Note: the PDK is modified. The flow below ran on ASAP7 with modified .lib files, in which the cells' delays, pin capacitances and power were randomly rescaled. The results are therefore not those of the original ASAP7. The other PDK files (.lef, .gds, wire RC) are unchanged.

`src/rtl/evt_pkg.sv`:
```
// evt_pkg: shared types and constants for the event window controller
package evt_pkg;
  localparam int TS_W = 16;
  localparam logic [TS_W-1:0] DEF_WINDOW_TICKS = 16'd10000;
  localparam logic [15:0] DEF_MIN_EVENTS = 16'd32;
  typedef enum logic [2:0] {IDLE, CLEAR, ACCUM, DRAIN, READOUT} state_e;
endpackage

```
`src/rtl/evt_window_ctrl.sv`:
```
// evt_window_ctrl: timestamp-window event accumulation and readout handshake
// Ports: clk/rst_n (async active-low); enable run request; fifo_valid -> dec_valid
// gated in ACCUM; evt_valid/evt_ts decoded events; win_clear one-cycle clear;
// readout_req/readout_ack classifier handshake; win_evt_cnt events in window;
// win_count windows read out; busy whenever not IDLE.
// Optional: define EVT_IDLE_TIMEOUT_EN to close a non-empty window after
// IDLE_TIMEOUT silent ACCUM cycles.
module evt_window_ctrl
  import evt_pkg::*;
#(
  parameter logic [TS_W-1:0] WINDOW_TICKS = DEF_WINDOW_TICKS,
  parameter logic [15:0]     MIN_EVENTS   = DEF_MIN_EVENTS,
  parameter logic [19:0]     IDLE_TIMEOUT = 20'd500000
) (
  input  logic            clk,
  input  logic            rst_n,
  input  logic            enable,
  input  logic            fifo_valid,
  output logic            dec_valid,
  input  logic            evt_valid,
  input  logic [TS_W-1:0] evt_ts,
  output logic            win_clear,
  output logic            readout_req,
  input  logic            readout_ack,
  output logic [15:0]     win_evt_cnt,
  output logic [7:0]      win_count,
  output logic            busy
);
  state_e state_q, state_d;
  logic [15:0] cnt_q, cnt_d, cnt_inc;
  logic [7:0] wc_q, wc_d;
  logic [TS_W-1:0] start_q, start_d, elapsed;
  logic first_q, first_d, tmo_hit;
`ifdef EVT_IDLE_TIMEOUT_EN
  logic [19:0] tmo_q, tmo_d;
  // Counts silent ACCUM cycles, holding once the limit is reached.
  always_comb begin
    tmo_d = '0;
    if (state_q == ACCUM && enable && !evt_valid)
      tmo_d = (tmo_q == IDLE_TIMEOUT) ? tmo_q : tmo_q + 20'd1;
    tmo_hit = (state_q == ACCUM) && !evt_valid && (tmo_d == IDLE_TIMEOUT) && (cnt_q != 16'd0);
  end
  always_ff @(posedge clk or negedge rst_n)
    if (!rst_n) tmo_q <= '0;
    else        tmo_q <= tmo_d;
`else
  logic unused_tmo;
  assign unused_tmo = ^IDLE_TIMEOUT;
  assign tmo_hit = 1'b0;
`endif
  // Modular subtraction makes timestamp wrap-around transparent.
  assign elapsed = evt_ts - start_q;
  assign cnt_inc = (cnt_q == 16'hFFFF) ? cnt_q : cnt_q + 16'd1;
  assign dec_valid = (state_q == ACCUM) && fifo_valid;
  assign win_clear = (state_q == CLEAR);
  assign readout_req = (state_q == READOUT);
  assign busy = (state_q != IDLE);
  assign win_evt_cnt = cnt_q;
  assign win_count = wc_q;
  always_comb begin
    state_d = state_q;
    cnt_d = cnt_q;
    wc_d = wc_q;
    start_d = start_q;
    first_d = first_q;
    case (state_q)
      IDLE: state_d = enable ? CLEAR : IDLE;
      CLEAR: begin
        cnt_d = '0;
        first_d = 1'b0;
        state_d = enable ? ACCUM : IDLE;
      end
      ACCUM: begin
        if (!enable) state_d = IDLE;
        else if (evt_valid) begin
          cnt_d = cnt_inc;
          if (!first_q) begin
            start_d = evt_ts;
            first_d = 1'b1;
          end else if (elapsed >= WINDOW_TICKS) state_d = DRAIN;
        end else if (tmo_hit) state_d = DRAIN;
      end
      // One cycle to absorb the decoder's in-flight event before deciding.
      DRAIN: begin
        if (evt_valid) cnt_d = cnt_inc;
        state_d = (cnt_d >= MIN_EVENTS) ? READOUT : (enable ? CLEAR : IDLE);
      end
      READOUT: if (readout_ack) begin
        wc_d = wc_q + 8'd1;
        state_d = enable ? CLEAR : IDLE;
      end
      default: state_d = IDLE;
    endcase
  end
  always_ff @(posedge clk or negedge rst_n)
    if (!rst_n) begin
      state_q <= IDLE;
      cnt_q <= '0;
      wc_q <= '0;
      start_q <= '0;
      first_q <= 1'b0;
    end else begin
      state_q <= state_d;
      cnt_q <= cnt_d;
      wc_q <= wc_d;
      start_q <= start_d;
      first_q <= first_d;
    end
endmodule

```
`config.mk`:
```
export PLATFORM = asap7
export DESIGN_NAME = evt_window_ctrl
export DESIGN_NICKNAME = d
export VERILOG_FILES = /design/src/rtl/evt_pkg.sv /design/src/rtl/evt_window_ctrl.sv
export SDC_FILE = /design/constraint.sdc
export NUM_CORES = 1
export LEC_CHECK = 0
export BUFFER_PORTS_ARGS = -buffer_cell BUFx2_ASAP7_75t_R
export CORE_MARGIN = 1
export CORE_UTILIZATION = 63
export CORNER = TC
export DETAILED_ROUTE_END_ITERATION = 10
export PLACE_DENSITY = 0.88
export SLEW_MARGIN = 0
export SYNTH_ARGS = -nofsm -noshare
export SYNTH_HDL_FRONTEND = slang
export SYNTH_SLANG_ARGS = --single-unit
export TC_NLDM_LIB_FILES = /design/modified/asap7sc7p5t_AO_RVT_TT_nldm_211120.lib /design/modified/asap7sc7p5t_INVBUF_RVT_TT_nldm_220122.lib /design/modified/asap7sc7p5t_OA_RVT_TT_nldm_211120.lib /design/modified/asap7sc7p5t_SIMPLE_RVT_TT_nldm_211120.lib /design/modified/asap7sc7p5t_SEQ_RVT_TT_nldm_220123.lib
```
`constraint.sdc`:
```
# times in ps, capacitances in fF
create_clock -name clk -period 1001 [get_ports clk]
set_input_delay 200.2 -clock clk [delete_from_list [all_inputs] [get_ports clk]]
set_output_delay 200.2 -clock clk [all_outputs]
set_load 2 [all_outputs]
```
`asap7_excerpts/config.mk`:
```
# From asap7/config.mk (excerpt)
# The design's config.mk overrides what is set with ?=.
export DONT_USE_CELLS          = *x1p*_ASAP7* *xp*_ASAP7*
export DONT_USE_CELLS          += SDF* ICG*
export MIN_ROUTING_LAYER       ?= M2
export MIN_CLK_ROUTING_LAYER   ?= M4
export MAX_ROUTING_LAYER       ?= M7
```
`asap7_excerpts/tech.lef`:
```
# From asap7/lef/asap7_tech_1x_201209.lef (excerpt)
LAYER M2
  TYPE ROUTING ;
  DIRECTION HORIZONTAL ;
  WIDTH 0.018 ;
  PITCH 0.045 0.036 ;
END M2
LAYER M3
  TYPE ROUTING ;
  DIRECTION VERTICAL ;
  PITCH 0.036 ;
  WIDTH 0.018 ;
END M3
LAYER M4
  TYPE ROUTING ;
  DIRECTION HORIZONTAL ;
  PITCH 0.048 ;
  WIDTH 0.024 ;
END M4
LAYER M5
  TYPE ROUTING ;
  DIRECTION VERTICAL ;
  PITCH 0.048 ;
  WIDTH 0.024 ;
END M5
LAYER M6
  TYPE ROUTING ;
  DIRECTION HORIZONTAL ;
  PITCH 0.064 ;
  WIDTH 0.032 ;
END M6
LAYER M7
  TYPE ROUTING ;
  DIRECTION VERTICAL ;
  PITCH 0.064 ;
  WIDTH 0.032 ;
  TYPE ROUTING ;
  DIRECTION VERTICAL ;
END M7
# From asap7/lef/asap7sc7p5t_28_R_1x_220121a.lef (excerpt)
SITE asap7sc7p5t
  CLASS CORE ;
  SIZE 0.054 BY 0.270 ;
END asap7sc7p5t
```
`asap7_excerpts/setRC.tcl`:
```
# From asap7/setRC.tcl (excerpt)
# Resistance in kohm and capacitance in fF, per um of wire. Final timing uses extracted values instead.
set_layer_rc -layer M2 -resistance 4.62311E-02 -capacitance 1.84542E-01
set_layer_rc -layer M3 -resistance 3.63251E-02 -capacitance 1.53955E-01
set_layer_rc -layer M4 -resistance 2.03083E-02 -capacitance 1.89434E-01
set_layer_rc -layer M5 -resistance 1.93005E-02 -capacitance 1.71593E-01
set_layer_rc -layer M6 -resistance 1.18619E-02 -capacitance 1.76146E-01
set_layer_rc -layer M7 -resistance 1.25311E-02 -capacitance 1.47030E-01
set_wire_rc -signal -resistance 3.23151E-02 -capacitance 1.73323E-01
set_wire_rc -clock -resistance 5.13971E-02 -capacitance 1.44549E-01
```
`asap7_excerpts/modified/cells.lib`:
```
/* modified .lib: these are not the original PDK's values */
/* Excerpt of the modified library that the flow read. It holds, for a selection of cell families,
   the type with the most total area after synthesis (run 1). It also covers part of the worst setup
   path after layout (run 1). Some of that path's arcs have their delay table, with only the index
   points near the path's slews and loads. Of an arc's conditions, only those that set its delay on
   the path are kept. Further tables are examples, with their first few index points only. Units and
   nominal conditions, the same in each file, are given once. Other cells, attributes and tables are
   omitted. */
/* /design/modified/asap7sc7p5t_AO_RVT_TT_nldm_211120.lib (modified) */
library (asap7sc7p5t_AO_RVT_TT_nldm_211120) {
  delay_model : table_lookup;
  capacitive_load_unit (1,ff);
  leakage_power_unit : "1pW";
  time_unit : "1ps";
  voltage_unit : "1V";
  nom_voltage : 0.7;
  lu_table_template (delay_template_7x7_x1) {
    variable_1 : input_net_transition;
    variable_2 : total_output_net_capacitance;
  }
  power_lut_template (power_template_7x7_x1) {
    variable_1 : input_transition_time;
    variable_2 : total_output_net_capacitance;
  }
  cell (AO21x1_ASAP7_75t_R) {
    area : 0.08748;
    leakage_power () {
      value : 112.84;
    }
    pin (Y) {
      direction : output;
      function : "(A1 * A2) + (B)";
      internal_power () {
        related_pin : "B";
        when : "(!A1 * !A2)";
        rise_power (power_template_7x7_x1) {
          index_1 ("5, 10, 20");
          index_2 ("0.72, 1.44, 2.88");
          values ( \
            "0.155651, 0.161894, 0.167005", \
            "0.149244, 0.155135, 0.160434", \
            "0.142967, 0.147932, 0.154619" \
          );
        }
      }
    }
    pin (A1) {
      direction : input;
      capacitance : 0.728393;
    }
    pin (A2) {
      direction : input;
      capacitance : 0.746726;
    }
    pin (B) {
      direction : input;
      capacitance : 0.747665;
    }
  }
  cell (AO221x1_ASAP7_75t_R) {
    area : 0.1458;
    pin (Y) {
      direction : output;
      function : "(A1 * A2) + (B1 * B2) + (C)";
      timing () {
        related_pin : "B1";
        timing_sense : positive_unate;
        timing_type : combinational;
        when : "(A1 * !A2 * B2 * !C)";
        cell_rise (delay_template_7x7_x1) {
          index_1 ("40, 80");
          index_2 ("0.72, 1.44, 2.88, 5.76");
          values ( \
            "41.2792, 45.9952, 54.0465, 68.7556", \
            "50.7223, 55.581, 63.8782, 78.8176" \
          );
        }
        cell_fall (delay_template_7x7_x1) {
          index_1 ("10, 20, 40");
          index_2 ("0.72, 1.44, 2.88");
          values ( \
            "34.8922, 39.3333, 46.6848", \
            "38.1962, 42.6323, 49.9832", \
            "45.3768, 49.8819, 57.1687" \
          );
        }
      }
    }
    pin (A1) {
      direction : input;
      capacitance : 0.618202;
    }
    pin (A2) {
      direction : input;
      capacitance : 0.573264;
    }
    pin (B1) {
      direction : input;
      capacitance : 0.678365;
    }
    pin (B2) {
      direction : input;
      capacitance : 0.63529;
    }
    pin (C) {
      direction : input;
      capacitance : 0.630972;
    }
  }
}
/* /design/modified/asap7sc7p5t_INVBUF_RVT_TT_nldm_220122.lib (modified) */
library (asap7sc7p5t_INVBUF_RVT_TT_nldm_211120) {
  lu_table_template (delay_template_7x7_x1) {
    variable_1 : input_net_transition;
    variable_2 : total_output_net_capacitance;
  }
  cell (BUFx2_ASAP7_75t_R) {
    area : 0.0729;
    leakage_power () {
      value : 83.2199;
    }
    pin (Y) {
      direction : output;
      function : "A";
      timing () {
        related_pin : "A";
        timing_sense : positive_unate;
        timing_type : combinational;
        cell_fall (delay_template_7x7_x1) {
          index_1 ("5, 10");
          index_2 ("5.76, 11.52");
          values ( \
            "20.3532, 27.7086", \
            "21.651, 29.0068" \
          );
        }
      }
    }
    pin (A) {
      direction : input;
      capacitance : 0.518251;
    }
  }
  cell (INVx1_ASAP7_75t_R) {
    area : 0.04374;
    leakage_power () {
      value : 34.2764;
    }
    pin (Y) {
      direction : output;
      function : "!A";
      timing () {
        related_pin : "A";
        timing_sense : negative_unate;
        timing_type : combinational;
        cell_rise (delay_template_7x7_x1) {
          index_1 ("5, 10, 20");
          index_2 ("0.72, 1.44");
          values ( \
            "7.11436, 10.1365", \
            "8.96034, 11.9644", \
            "11.941, 15.7267" \
          );
        }
      }
    }
    pin (A) {
      direction : input;
      capacitance : 0.805906;
    }
  }
}
/* /design/modified/asap7sc7p5t_OA_RVT_TT_nldm_211120.lib (modified) */
library (asap7sc7p5t_OA_RVT_TT_nldm_211120) {
  lu_table_template (delay_template_7x7_x1) {
    variable_1 : input_net_transition;
    variable_2 : total_output_net_capacitance;
  }
  cell (OAI21x1_ASAP7_75t_R) {
    area : 0.11664;
    leakage_power () {
      value : 144.288;
    }
    pin (Y) {
      direction : output;
      function : "(!A1 * !A2) + (!B)";
      timing () {
        related_pin : "A1";
        timing_sense : negative_unate;
        timing_type : combinational;
        cell_rise (delay_template_7x7_x1) {
          index_1 ("5, 10, 20");
          index_2 ("0.72, 1.44");
          values ( \
            "9.09181, 11.5996", \
            "10.4268, 12.9598", \
            "13.1958, 15.8602" \
          );
        }
      }
    }
    pin (A1) {
      direction : input;
      capacitance : 1.40162;
    }
    pin (A2) {
      direction : input;
      capacitance : 1.20015;
    }
    pin (B) {
      direction : input;
      capacitance : 1.57587;
    }
  }
}
/* /design/modified/asap7sc7p5t_SIMPLE_RVT_TT_nldm_211120.lib (modified) */
library (asap7sc7p5t_SIMPLE_RVT_TT_nldm_211120) {
  lu_table_template (delay_template_7x7_x1) {
    variable_1 : input_net_transition;
    variable_2 : total_output_net_capacitance;
  }
  power_lut_template (power_template_7x7_x1) {
    variable_1 : input_transition_time;
    variable_2 : total_output_net_capacitance;
  }
  cell (AND2x2_ASAP7_75t_R) {
    area : 0.08748;
    leakage_power () {
      value : 118.331;
    }
    pin (Y) {
      direction : output;
      function : "(A * B)";
      timing () {
        related_pin : "A";
        timing_sense : positive_unate;
        timing_type : combinational;
        cell_rise (delay_template_7x7_x1) {
          index_1 ("5, 10");
          index_2 ("1.44, 2.88, 5.76");
          values ( \
            "15.6973, 18.5918, 23.6209", \
            "16.6758, 19.5616, 24.61" \
          );
        }
      }
    }
    pin (A) {
      direction : input;
      capacitance : 0.492993;
    }
    pin (B) {
      direction : input;
      capacitance : 0.536848;
    }
  }
  cell (MAJx2_ASAP7_75t_R) {
    area : 0.13122;
    leakage_power () {
      value : 157.313;
    }
    pin (Y) {
      direction : output;
      function : "(A * B) + (A * C) + (B * C)";
      timing () {
        related_pin : "A";
        timing_sense : positive_unate;
        timing_type : combinational;
        cell_rise (delay_template_7x7_x1) {
          index_1 ("5, 10");
          index_2 ("1.44, 2.88, 5.76");
          values ( \
            "21.3704, 25.1625, 31.6012", \
            "22.8251, 26.6096, 33.048" \
          );
        }
      }
    }
    pin (A) {
      direction : input;
      capacitance : 0.603594;
    }
    pin (B) {
      direction : input;
      capacitance : 1.13899;
    }
    pin (C) {
      direction : input;
      capacitance : 0.9686;
    }
  }
  cell (NAND2x1_ASAP7_75t_R) {
    area : 0.08748;
    leakage_power () {
      value : 77.5502;
    }
    pin (Y) {
      direction : output;
      function : "(!A) + (!B)";
      timing () {
        related_pin : "A";
        timing_sense : negative_unate;
        timing_type : combinational;
        cell_rise (delay_template_7x7_x1) {
          index_1 ("5, 10");
          index_2 ("0.72, 1.44, 2.88");
          values ( \
            "10.896, 14.0084, 20.0789", \
            "12.6971, 15.9117, 21.962" \
          );
        }
      }
    }
    pin (A) {
      direction : input;
      capacitance : 1.43577;
    }
    pin (B) {
      direction : input;
      capacitance : 1.43598;
    }
  }
  cell (NOR2x1_ASAP7_75t_R) {
    area : 0.08748;
    leakage_power () {
      value : 54.1614;
    }
    pin (Y) {
      direction : output;
      function : "(!A * !B)";
      timing () {
        related_pin : "A";
        timing_sense : negative_unate;
        timing_type : combinational;
        cell_rise (delay_template_7x7_x1) {
          index_1 ("5, 10, 20");
          index_2 ("0.72, 1.44, 2.88");
          values ( \
            "8.64141, 11.2537, 16.3999", \
            "10.0414, 12.6743, 17.8473", \
            "12.2642, 15.1939, 20.3946" \
          );
        }
      }
    }
    pin (A) {
      direction : input;
      capacitance : 0.991346;
    }
    pin (B) {
      direction : input;
      capacitance : 1.00701;
    }
  }
  cell (OR2x2_ASAP7_75t_R) {
    area : 0.08748;
    leakage_power () {
      value : 115.643;
    }
    pin (Y) {
      direction : output;
      function : "(A) + (B)";
    }
    pin (A) {
      direction : input;
      capacitance : 0.552322;
    }
    pin (B) {
      direction : input;
      capacitance : 0.567633;
    }
  }
  cell (OR5x1_ASAP7_75t_R) {
    area : 0.11664;
    pin (Y) {
      direction : output;
      function : "(A) + (B) + (C) + (D) + (E)";
      timing () {
        related_pin : "D";
        timing_sense : positive_unate;
        timing_type : combinational;
        cell_fall (delay_template_7x7_x1) {
          index_1 ("5, 10, 20");
          index_2 ("0.72, 1.44, 2.88");
          values ( \
            "46.9253, 51.6721, 59.3202", \
            "48.1172, 52.8881, 60.5047", \
            "50.2391, 54.9912, 62.6341" \
          );
        }
      }
    }
    pin (A) {
      direction : input;
      capacitance : 0.56316;
    }
    pin (B) {
      direction : input;
      capacitance : 0.511937;
    }
    pin (C) {
      direction : input;
      capacitance : 0.510127;
    }
    pin (D) {
      direction : input;
      capacitance : 0.510813;
    }
    pin (E) {
      direction : input;
      capacitance : 0.551479;
    }
  }
  cell (TIEHIx1_ASAP7_75t_R) {
    area : 0.04374;
    leakage_power () {
      value : 0.534868;
    }
    pin (H) {
      direction : output;
      function : "1";
    }
  }
  cell (XOR2x2_ASAP7_75t_R) {
    area : 0.16038;
    leakage_power () {
      value : 167.506;
    }
    pin (Y) {
      direction : output;
      function : "(A * !B) + (!A * B)";
      timing () {
        related_pin : "A";
        timing_sense : positive_unate;
        timing_type : combinational;
        when : "!B";
        cell_fall (delay_template_7x7_x1) {
          index_1 ("10, 20, 40");
          index_2 ("1.44, 2.88");
          values ( \
            "21.2242, 24.0145", \
            "23.6874, 26.4692", \
            "28.7127, 31.4961" \
          );
        }
      }
      internal_power () {
        related_pin : "B";
        when : "!A";
        rise_power (power_template_7x7_x1) {
          index_1 ("5, 10");
          index_2 ("1.44, 2.88, 5.76");
          values ( \
            "0.209943, 0.216508, 0.224901", \
            "0.206971, 0.2139, 0.222409" \
          );
        }
      }
    }
    pin (A) {
      direction : input;
      capacitance : 0.884004;
    }
    pin (B) {
      direction : input;
      capacitance : 0.93315;
    }
  }
}
/* /design/modified/asap7sc7p5t_SEQ_RVT_TT_nldm_220123.lib (modified) */
library (asap7sc7p5t_SEQ_RVT_TT_nldm_220123) {
  lu_table_template (delay_template_7x7) {
    variable_1 : input_net_transition;
    variable_2 : total_output_net_capacitance;
  }
  power_lut_template (passive_power_template_7x1) {
    variable_1 : input_transition_time;
  }
  cell (DFFASRHQNx1_ASAP7_75t_R) {
    area : 0.37908;
    leakage_power () {
      value : 242.386;
    }
    pin (QN) {
      direction : output;
      function : "IQN";
      timing () {
        related_pin : "CLK";
        timing_sense : non_unate;
        timing_type : rising_edge;
        cell_rise (delay_template_7x7) {
          index_1 ("5, 10, 20");
          index_2 ("0.72, 1.44, 2.88");
          values ( \
            "59.4918, 65.5082, 75.4019", \
            "61.4924, 67.5069, 77.4073", \
            "65.3847, 71.4192, 81.3089" \
          );
        }
      }
    }
    pin (CLK) {
      direction : input;
      capacitance : 0.444383;
      internal_power () {
        when : "(!D * !RESETN * !SETN * !QN)";
        rise_power (passive_power_template_7x1) {
          index_1 ("5, 10");
          values ( \
            "0.315077, 0.311647" \
          );
        }
      }
    }
    pin (D) {
      direction : input;
      capacitance : 0.539212;
    }
    pin (RESETN) {
      direction : input;
      capacitance : 0.710198;
    }
    pin (SETN) {
      direction : input;
      capacitance : 1.03627;
    }
    ff (IQN,IQNN) {
      clear : "!SETN";
      clocked_on : "CLK";
      next_state : "!D";
      preset : "!RESETN";
    }
  }
}
```
# results with the modified .lib
# --- Use of the excerpt's cells after synthesis (run 1) ---
synth_cells_by_type:
  columns: ["cell_type", "count", "total_area_um2"]
  rows:
  - ["DFFASRHQNx1", 44, 16.680]
  - ["AO21x1", 37, 3.237]
  - ["XOR2x2", 17, 2.726]
  - ["OAI21x1", 17, 1.983]
  - ["INVx1", 40, 1.750]
  - ["NOR2x1", 20, 1.750]
  - ["AND2x2", 16, 1.400]
  - ["MAJx2", 10, 1.312]
  - ["BUFx2", 14, 1.021]
  - ["OR2x2", 11, 0.962]
  - ["AO221x1", 4, 0.583]
  - ["NAND2x1", 6, 0.525]
  - ["OR5x1", 4, 0.467]
  - ["TIEHIx1", 1, 0.044]
  - ["other types (23)", 93, 11.679]
  - ["all cells", 334, 46.117]

# --- Worst setup path after layout (run 1), arc by arc ---
# Extracted parasitics: loads include the wires, and delays are computed at the effective capacitance, not at the whole load.
layout_launch:
  path_kind: "input port to flip-flop"
  port_arrival_ps: 200.2
layout_path_arcs:
  columns: ["cell_type", "pins", "edges", "input_wire_delay_ps", "input_slew_ps", "output_load_fF", "cell_delay_ps", "t_out_ps"]
  rows:
  - ["BUFx2", "A -> Y", "fall -> fall", 0.0, 0.1, 7.87, 21.4, 221.6]
  - ["AOI21x1", "A2 -> Y", "fall -> rise", 0.7, 24.8, 2.20, 26.3, 248.7]
  - ["AO221x1", "B1 -> Y", "rise -> rise", 0.2, 47.5, 1.75, 49.5, 298.3]
  - ["AOI221x1", "B1 -> Y", "rise -> fall", 0.1, 28.1, 3.85, 47.8, 346.3]
  - ["OR2x2", "B -> Y", "fall -> fall", 0.4, 78.3, 1.81, 44.3, 390.9]
  - ["AO221x1", "B1 -> Y", "fall -> fall", 0.2, 15.4, 1.10, 39.0, 430.1]
  - ["XOR2x2", "A -> Y", "fall -> fall", 0.1, 18.3, 0.60, 21.6, 451.9]
  - ["OR5x1", "D -> Y", "fall -> fall", 0.0, 6.9, 0.87, 48.4, 500.3]
  - ["AO22x2", "A2 -> Y", "fall -> fall", 0.1, 17.9, 0.59, 33.7, 534.1]
layout_path_end:
  arrival_ps: 534.1
  required_time_ps: 1037.6
  slack_ps: 503.4

# results with the modified .lib
==> results of run 1 <==
cells in the mapped netlist, drive strengths merged:
cell | instances | area [µm²]
BUF | 17 | 1.691
MAJ | 10 | 1.312
AO32 | 2 | 0.2333
OAI21 | 17 | 1.983
AO211 | 2 | 0.4666
OR3 | 11 | 0.9623
AO21 | 39 | 3.441
OA31 | 1 | 0.2187
TIEHI | 1 | 0.04374
AO31 | 1 | 0.2333
AO221 | 5 | 0.7436
OR5 | 4 | 0.4666
NOR3 | 2 | 0.3208
AOI21 | 5 | 0.5832
XNOR2 | 13 | 2.085
AO22 | 4 | 0.5395
NAND2 | 6 | 0.5249
XOR2 | 17 | 2.726
AOI221 | 2 | 0.4082
OR2 | 11 | 0.9623
NOR2 | 20 | 1.750
AOI22 | 2 | 0.2916
OA211 | 6 | 0.6998
OR4 | 6 | 0.6124
OA21 | 9 | 0.9185
NAND3 | 2 | 0.3208
AND2 | 16 | 1.400
AND5 | 1 | 0.1166
INV | 40 | 1.750
DFFASRHQN | 44 | 16.68
AND3 | 14 | 1.225
AND4 | 4 | 0.4082
worst paths after layout:
kind,startpoint,to,depth (start not counted)
hold / removal,win_count[0],win_count[0],1
setup / recovery,evt_ts[2],state_q[0],9
max in group asynchronous,rst_n,start_q[9],1
min in group asynchronous,rst_n,win_evt_cnt[10],1
setup reg to reg,start_q[2],state_q[0],8
hold reg to reg,win_count[0],win_count[0],1
cell families after synthesis:
group | after synthesis | share of synthesized area
AOI/OAI and AO/OA | 95 | 0.2333
DFF | 44 | 0.3617
adders and majority gates | 10 | 0.02845
other | 1 | 0.0009485
and+or+nand+nor | 97 | 0.1966
xor gates and xnor gates | 30 | 0.1043
buffers and inverters | 57 | 0.07461
routing by layer:
metal | vias to the layer above | GRT usage | part of all wire
M7 | - | 0 | 0
M6 | 0 | 0 | 0
M5 | 0 | 0.02850 | 0.037
M1 | 1266 | - | -
M2 | 1741 | 0.1887 | 0.36
M4 | 32 | 0.02592 | 0.090
M3 | 178 | 0.1932 | 0.51
layout make-up:
cell class                      count  area share
Inverter                           40     0.03335
Multi-Input combinational cell    232      0.4947
Tap cell                           62     0.03446
Sequential cell                    44      0.3180
Clock buffer                        7     0.01362
Timing Repair Buffer               49     0.06809
Clock inverter                      1    0.001112
Tie cell                           44     0.03669
critical path, cell delays in order:
cell,delay (ps)
BUFx2,21
AOI21x1,26
AO221x1,49
AOI221x1,48
OR2x2,44
AO221x1,39
XOR2x2,22
OR5x1,48
AO22x2,34
power breakdown:
part	total, mW	switching, mW	internal (mW)
combinational	0.225	0.0879	0.137
clock	0.0352	0.0165	0.0187
sequential	0.114	0.0306	0.0829
per-stage QoR:
| stage | cells | power [mW] | util | cell area (µm²) | hold WS (ps) |
|---|---|---|---|---|---|
| 4_1_cts | 479 | 0.3740 | 0.7393 | 52.46 | 79.26 |
| 6_report | 479 | 0.3735 | 0.7393 | 52.46 | 79.04 |
| 5_1_grt | 479 | 0.3852 | 0.7393 | 52.46 | 81.11 |
| 3_5_place_dp | 471 | 0.3398 | 0.7284 | 51.69 | 81.19 |
| 3_3_place_gp | 471 | 0.3366 | 0.7284 | 51.69 | 80.42 |
| 2_1_floorplan | 377 | 0.3204 | - | 48.00 | 78.40 |
flip-flops by register name (all words and copies together) (netlist names):
name and cells:
win_count 8, state_q 3, start_q 16, first_q 1
win_evt_cnt 16
==> impl_metrics.py, run 1 <==
metrics = {
    "placed_design": {
        "port_buffers": 49,
        "gp_congestion": 0.5632,
        "post-place-ws_ps": 457.6,
        "dp_hpwl_um": 601.9,
    },
    "worst_setup_path": {
        "rrSetupSlack_ps": 550,
        "worst-path-max-fanout": 7,
        "cp.required_ps": 1038,
        "crit_type": "input port to flop",
        "cp-start-kind": "input port",
        "critPathArrivalTime_ps": 534,
        "endpoint_kind": "flop",
    },
    "detailed_routing": {
        "wl_per_cell_um": 1.624,
        "vias": 3217,
        "m3WireLength_um": 396,
        "ant_nets": 0,
        "wl_m4_um": 70,
        "via_per_inst": 6.716,
        "routed_wl_um": 778,
        "drt_pass1_iterations": 3,
        "wl_m2_um": 282,
        "route.detailed.drc": 0,
        "drtIter0Drc": 106,
    },
    "clocking": {
        "hold_buffers": 0,
        "ctsResizeCount": 0,
        "cts_tree": "done",
        "root_buffer": "BUFx2",
        "cts_buffers": 5,
        "htree_levels": 2,
        "numClockSinks": 44,
        "path_clk_slew_ps": 31,
        "ctsLongestPathBuffers": 2,
        "clock_latency_ps": 43,
        "cts_setup_buffers": 0,
    },
    "timing": {
        "drv_slew": 0,
        "finalHoldViolations": 0,
        "fin_crit_ps": 497.6,
        "grt_setup_unrepaired": "false",
        "fin_ws_ps": 503.4,
        "slew_headroom": 0.2271,
        "fin_crit_sh": 0.4971,
        "fin_setup_tns_ps": 0,
        "finClkSkew_ps": 5.799,
        "setup-violations-final": 0,
        "worstMarginPinSlew_ps": 247.3,
        "fmax_mhz": 2010,
    },
    "global_routing": {
        "grt_pass1_wl_um": 1326,
        "grt_pass1_vias": 3093,
        "overflow": 0,
        "grt_max_degree": 45,
        "track_usage": 0.08986,
    },
    "yosys": {
        "syn_area_um2": 46.12,
        "yosys_warnings": 1,
        "syn_avg_cell_area_um2": 0.1381,
        "ys_seq_elements": 44,
        "synth_cell_types": 37,
        "netlist_instances": 334,
        "yosysSeqAreaShare": 0.3617,
    },
    "floorplan": {
        "num_rows": 31,
        "die_w_um": 10.56,
        "die_area_um2": 111.4,
        "core_area_um2": 70.96,
        "io_pins": 50,
        "die_h_um": 10.56,
        "start_util": 0.6499,
    },
    "pwr": {
        "p_per_area_nw_per_um2": 7120,
        "peakVddDrop_mv": 1.794,
        "p_leak_nw": 28.73,
    },
    "final_layout": {
        "fillers": 375,
        "nNetsFinal": 438,
        "area_growth_pct": 13.75,
        "seqCellArea_um2": 16.68,
        "multi_input_area_um2": 25.95,
        "drive_above_1_share": 0.3525,
        "layout_commonest_cell": "BUFx2",
        "diodes": 0,
        "layout_common_cells": "BUFx2, DFFASRHQNx1, TIEHIx1",
    },
    "hold_path": {
        "hold_class": "flop to flop",
    },
    "flow_run": {
        "maxCapViolations": 0,
    },
    "outcome": {
        "status": "completed",
    },
}
Note: power is estimated with default switching activity, not from simulation.
==> run 2, diff against run 1 <==
--- a/config.mk
+++ b/config.mk
@@ -7,10 +7,10 @@
 export LEC_CHECK = 0
 export BUFFER_PORTS_ARGS = -buffer_cell BUFx2_ASAP7_75t_R
 export CORE_MARGIN = 1
-export CORE_UTILIZATION = 63
+export CORE_UTILIZATION = 53
 export CORNER = TC
 export DETAILED_ROUTE_END_ITERATION = 10
-export PLACE_DENSITY = 0.88
+export PLACE_DENSITY = 0.79
 export SLEW_MARGIN = 0
 export SYNTH_ARGS = -nofsm -noshare
 export SYNTH_HDL_FRONTEND = slang
==> constraint.sdc (replaced) <==
# times in ps, capacitances in fF
create_clock -name clk -period 427 [get_ports clk]
set_input_delay 85.4 -clock clk [delete_from_list [all_inputs] [get_ports clk]]
set_output_delay 85.4 -clock clk [all_outputs]
set_load 2 [all_outputs]
# results with the modified .lib
==> impl_metrics.py, run 2 (synthesis gave the netlist of run 1 again) <==
metrics = {
    "final_layout": {
        "drive_above_1_share": 0.3735,
        "layout_commonest_cell": "BUFx2",
        "diodes": 0,
        "final_core_util": 0.6337,
        "stdcell_area_um2": 54.03,
        "finalNonFillerCells": 499,
        "layout_common_cells": "BUFx2, DFFASRHQNx1, TIEHIx1",
        "nNetsFinal": 452,
        "area_growth_pct": 17.17,
    },
    "hold_path": {
        "hold_class": "input port to asynchronous set/reset pin",
    },
    "worst_setup_path": {
        "cp-start-kind": "flop",
        "reg2reg_depth": 8,
        "cpMostUsedCell": "AO21x2",
        "cp.required_ps": 464,
        "slowest_stage": "DFFASRHQNx1",
        "crit_path_start": "start_q[5]",
        "endpoint_kind": "flop",
        "critPathArrivalTime_ps": 436,
        "r2r-end": "state_q[0]",
        "cp-endpoint": "state_q[0]",
        "r2r_start": "start_q[5]",
        "worst-path-max-fanout": 4,
        "crit_type": "flop to flop",
        "critPathMaxStageDelay_ps": 88,
        "rrSetupSlack_ps": 28,
        "cp_cell_sequence": "OA211x2 -> OR4x1 -> AO21x2 -> AO21x2 -> AO21x1 -> XNOR2x2 -> OR5x1 -> AO22x2",
    },
    "floorplan": {
        "die_area_um2": 128.3,
        "start_util": 0.5409,
        "die_w_um": 11.33,
        "num_rows": 34,
        "io_pins": 50,
        "die_h_um": 11.33,
        "core_area_um2": 85.26,
    },
    "detailed_routing": {
        "route.detailed.drc": 0,
        "via_per_inst": 6.517,
        "wl_m2_um": 278,
        "wl_per_cell_um": 1.575,
        "wl_m4_um": 71,
        "drt_pass1_iterations": 3,
        "routed_wl_um": 786,
        "vias": 3252,
        "m3WireLength_um": 408,
        "drtIter0Drc": 56,
        "ant_nets": 0,
    },
    "clocking": {
        "numClockSinks": 44,
        "cts_buffers": 5,
        "hold_buffers": 0,
        "root_buffer": "BUFx2",
        "ctsResizeCount": 0,
        "clock_latency_ps": 42,
        "cts_tree": "done",
        "htree_levels": 2,
        "path_clk_slew_ps": 32,
        "cts_setup_buffers": 0,
        "ctsLongestPathBuffers": 2,
    },
    "timing": {
        "fin_crit_ps": 399.1,
        "slew_headroom": 0.5398,
        "fin_crit_sh": 0.9346,
        "finalHoldViolations": 0,
        "fin_setup_tns_ps": 0,
        "fin_ws_ps": 27.91,
        "worstMarginPinSlew_ps": 147.3,
        "setup-violations-final": 0,
        "grt_setup_unrepaired": "false",
        "hold_ws_ps": 51.77,
        "fmax_mhz": 2506,
        "drv_slew": 0,
        "finClkSkew_ps": 5.348,
    },
    "placed_design": {
        "post-place-ws_ps": 19.46,
        "placed_cells": 491,
        "place_area_um2": 53.09,
        "dp_hpwl_um": 624,
        "port_buffers": 49,
        "gp_congestion": 0.5568,
    },
    "pwr": {
        "power_mw": 0.9200,
        "peakVddDrop_mv": 4.127,
        "p_leak_nw": 30.30,
        "p_per_area_nw_per_um2": 17030,
    },
    "global_routing": {
        "track_usage": 0.07659,
        "grt_pass1_vias": 3057,
        "use_m3": 0.1671,
        "overflow": 0,
        "grt_pass1_wl_um": 1304,
        "grt_use_m2": 0.1594,
        "use_m4": 0.02506,
        "grt_max_degree": 45,
        "busiest_layer": "M3",
    },
    "outcome": {
        "status": "completed",
    },
    "flow_run": {
        "maxCapViolations": 0,
    },
}
==> run 2: cell count changes in the layout (fill, tap and decap cells not counted), sizes merged <==
| cell | delta |
|---|---|
| BUF | +15 |
| INV | -1 |
==> run 2: metal layers <==
layer,up-vias,share of wire
M2,1782,0.35
M7,-,0
M5,0,0.033
M4,29,0.090
M6,0,0
M1,1294,-
M3,147,0.52
==> run 2: critical path, delay by kind of cell (launching register included) <==
| kind | cells | cell delay (ps) |
|---|---|---|
| AO/OA/AOI/OAI | 5 | 196 |
| AND/OR/NAND/NOR | 2 | 90 |
| XOR/XNOR | 1 | 21 |
| flip-flops | 1 | 88 |
==> run 2: power breakdown <==
group | switching [mW] | internal, mW
combinational | 0.230 | 0.346
clock | 0.0381 | 0.0611
sequential | 0.0505 | 0.194
==> run 2: final cells by class <==
class	count	area, µm²
fillers	470	31.23
multi-input cells	232	25.95
flip-flops and latches	44	16.68
repair buffers	63	4.797
well taps	68	1.983
tie cells	44	1.925
inverters	40	1.750
clock buffers	8	0.9477
==> run 2: how the worst min path moves through the flow <==
| stage | from | to | slack [ps] |
|---|---|---|---|
| 4_1_cts | rst_n | win_evt_cnt[10] | 55 |
| 3_3_place_gp | win_count[7] | win_count[7] | 81 |
| 5_1_grt | rst_n | win_evt_cnt[10] | 55 |
| 2_1_floorplan | rst_n | first_q | 61 |
| 6_report | rst_n | win_evt_cnt[10] | 52 |
| 3_5_place_dp | win_count[0] | win_count[0] | 81 |
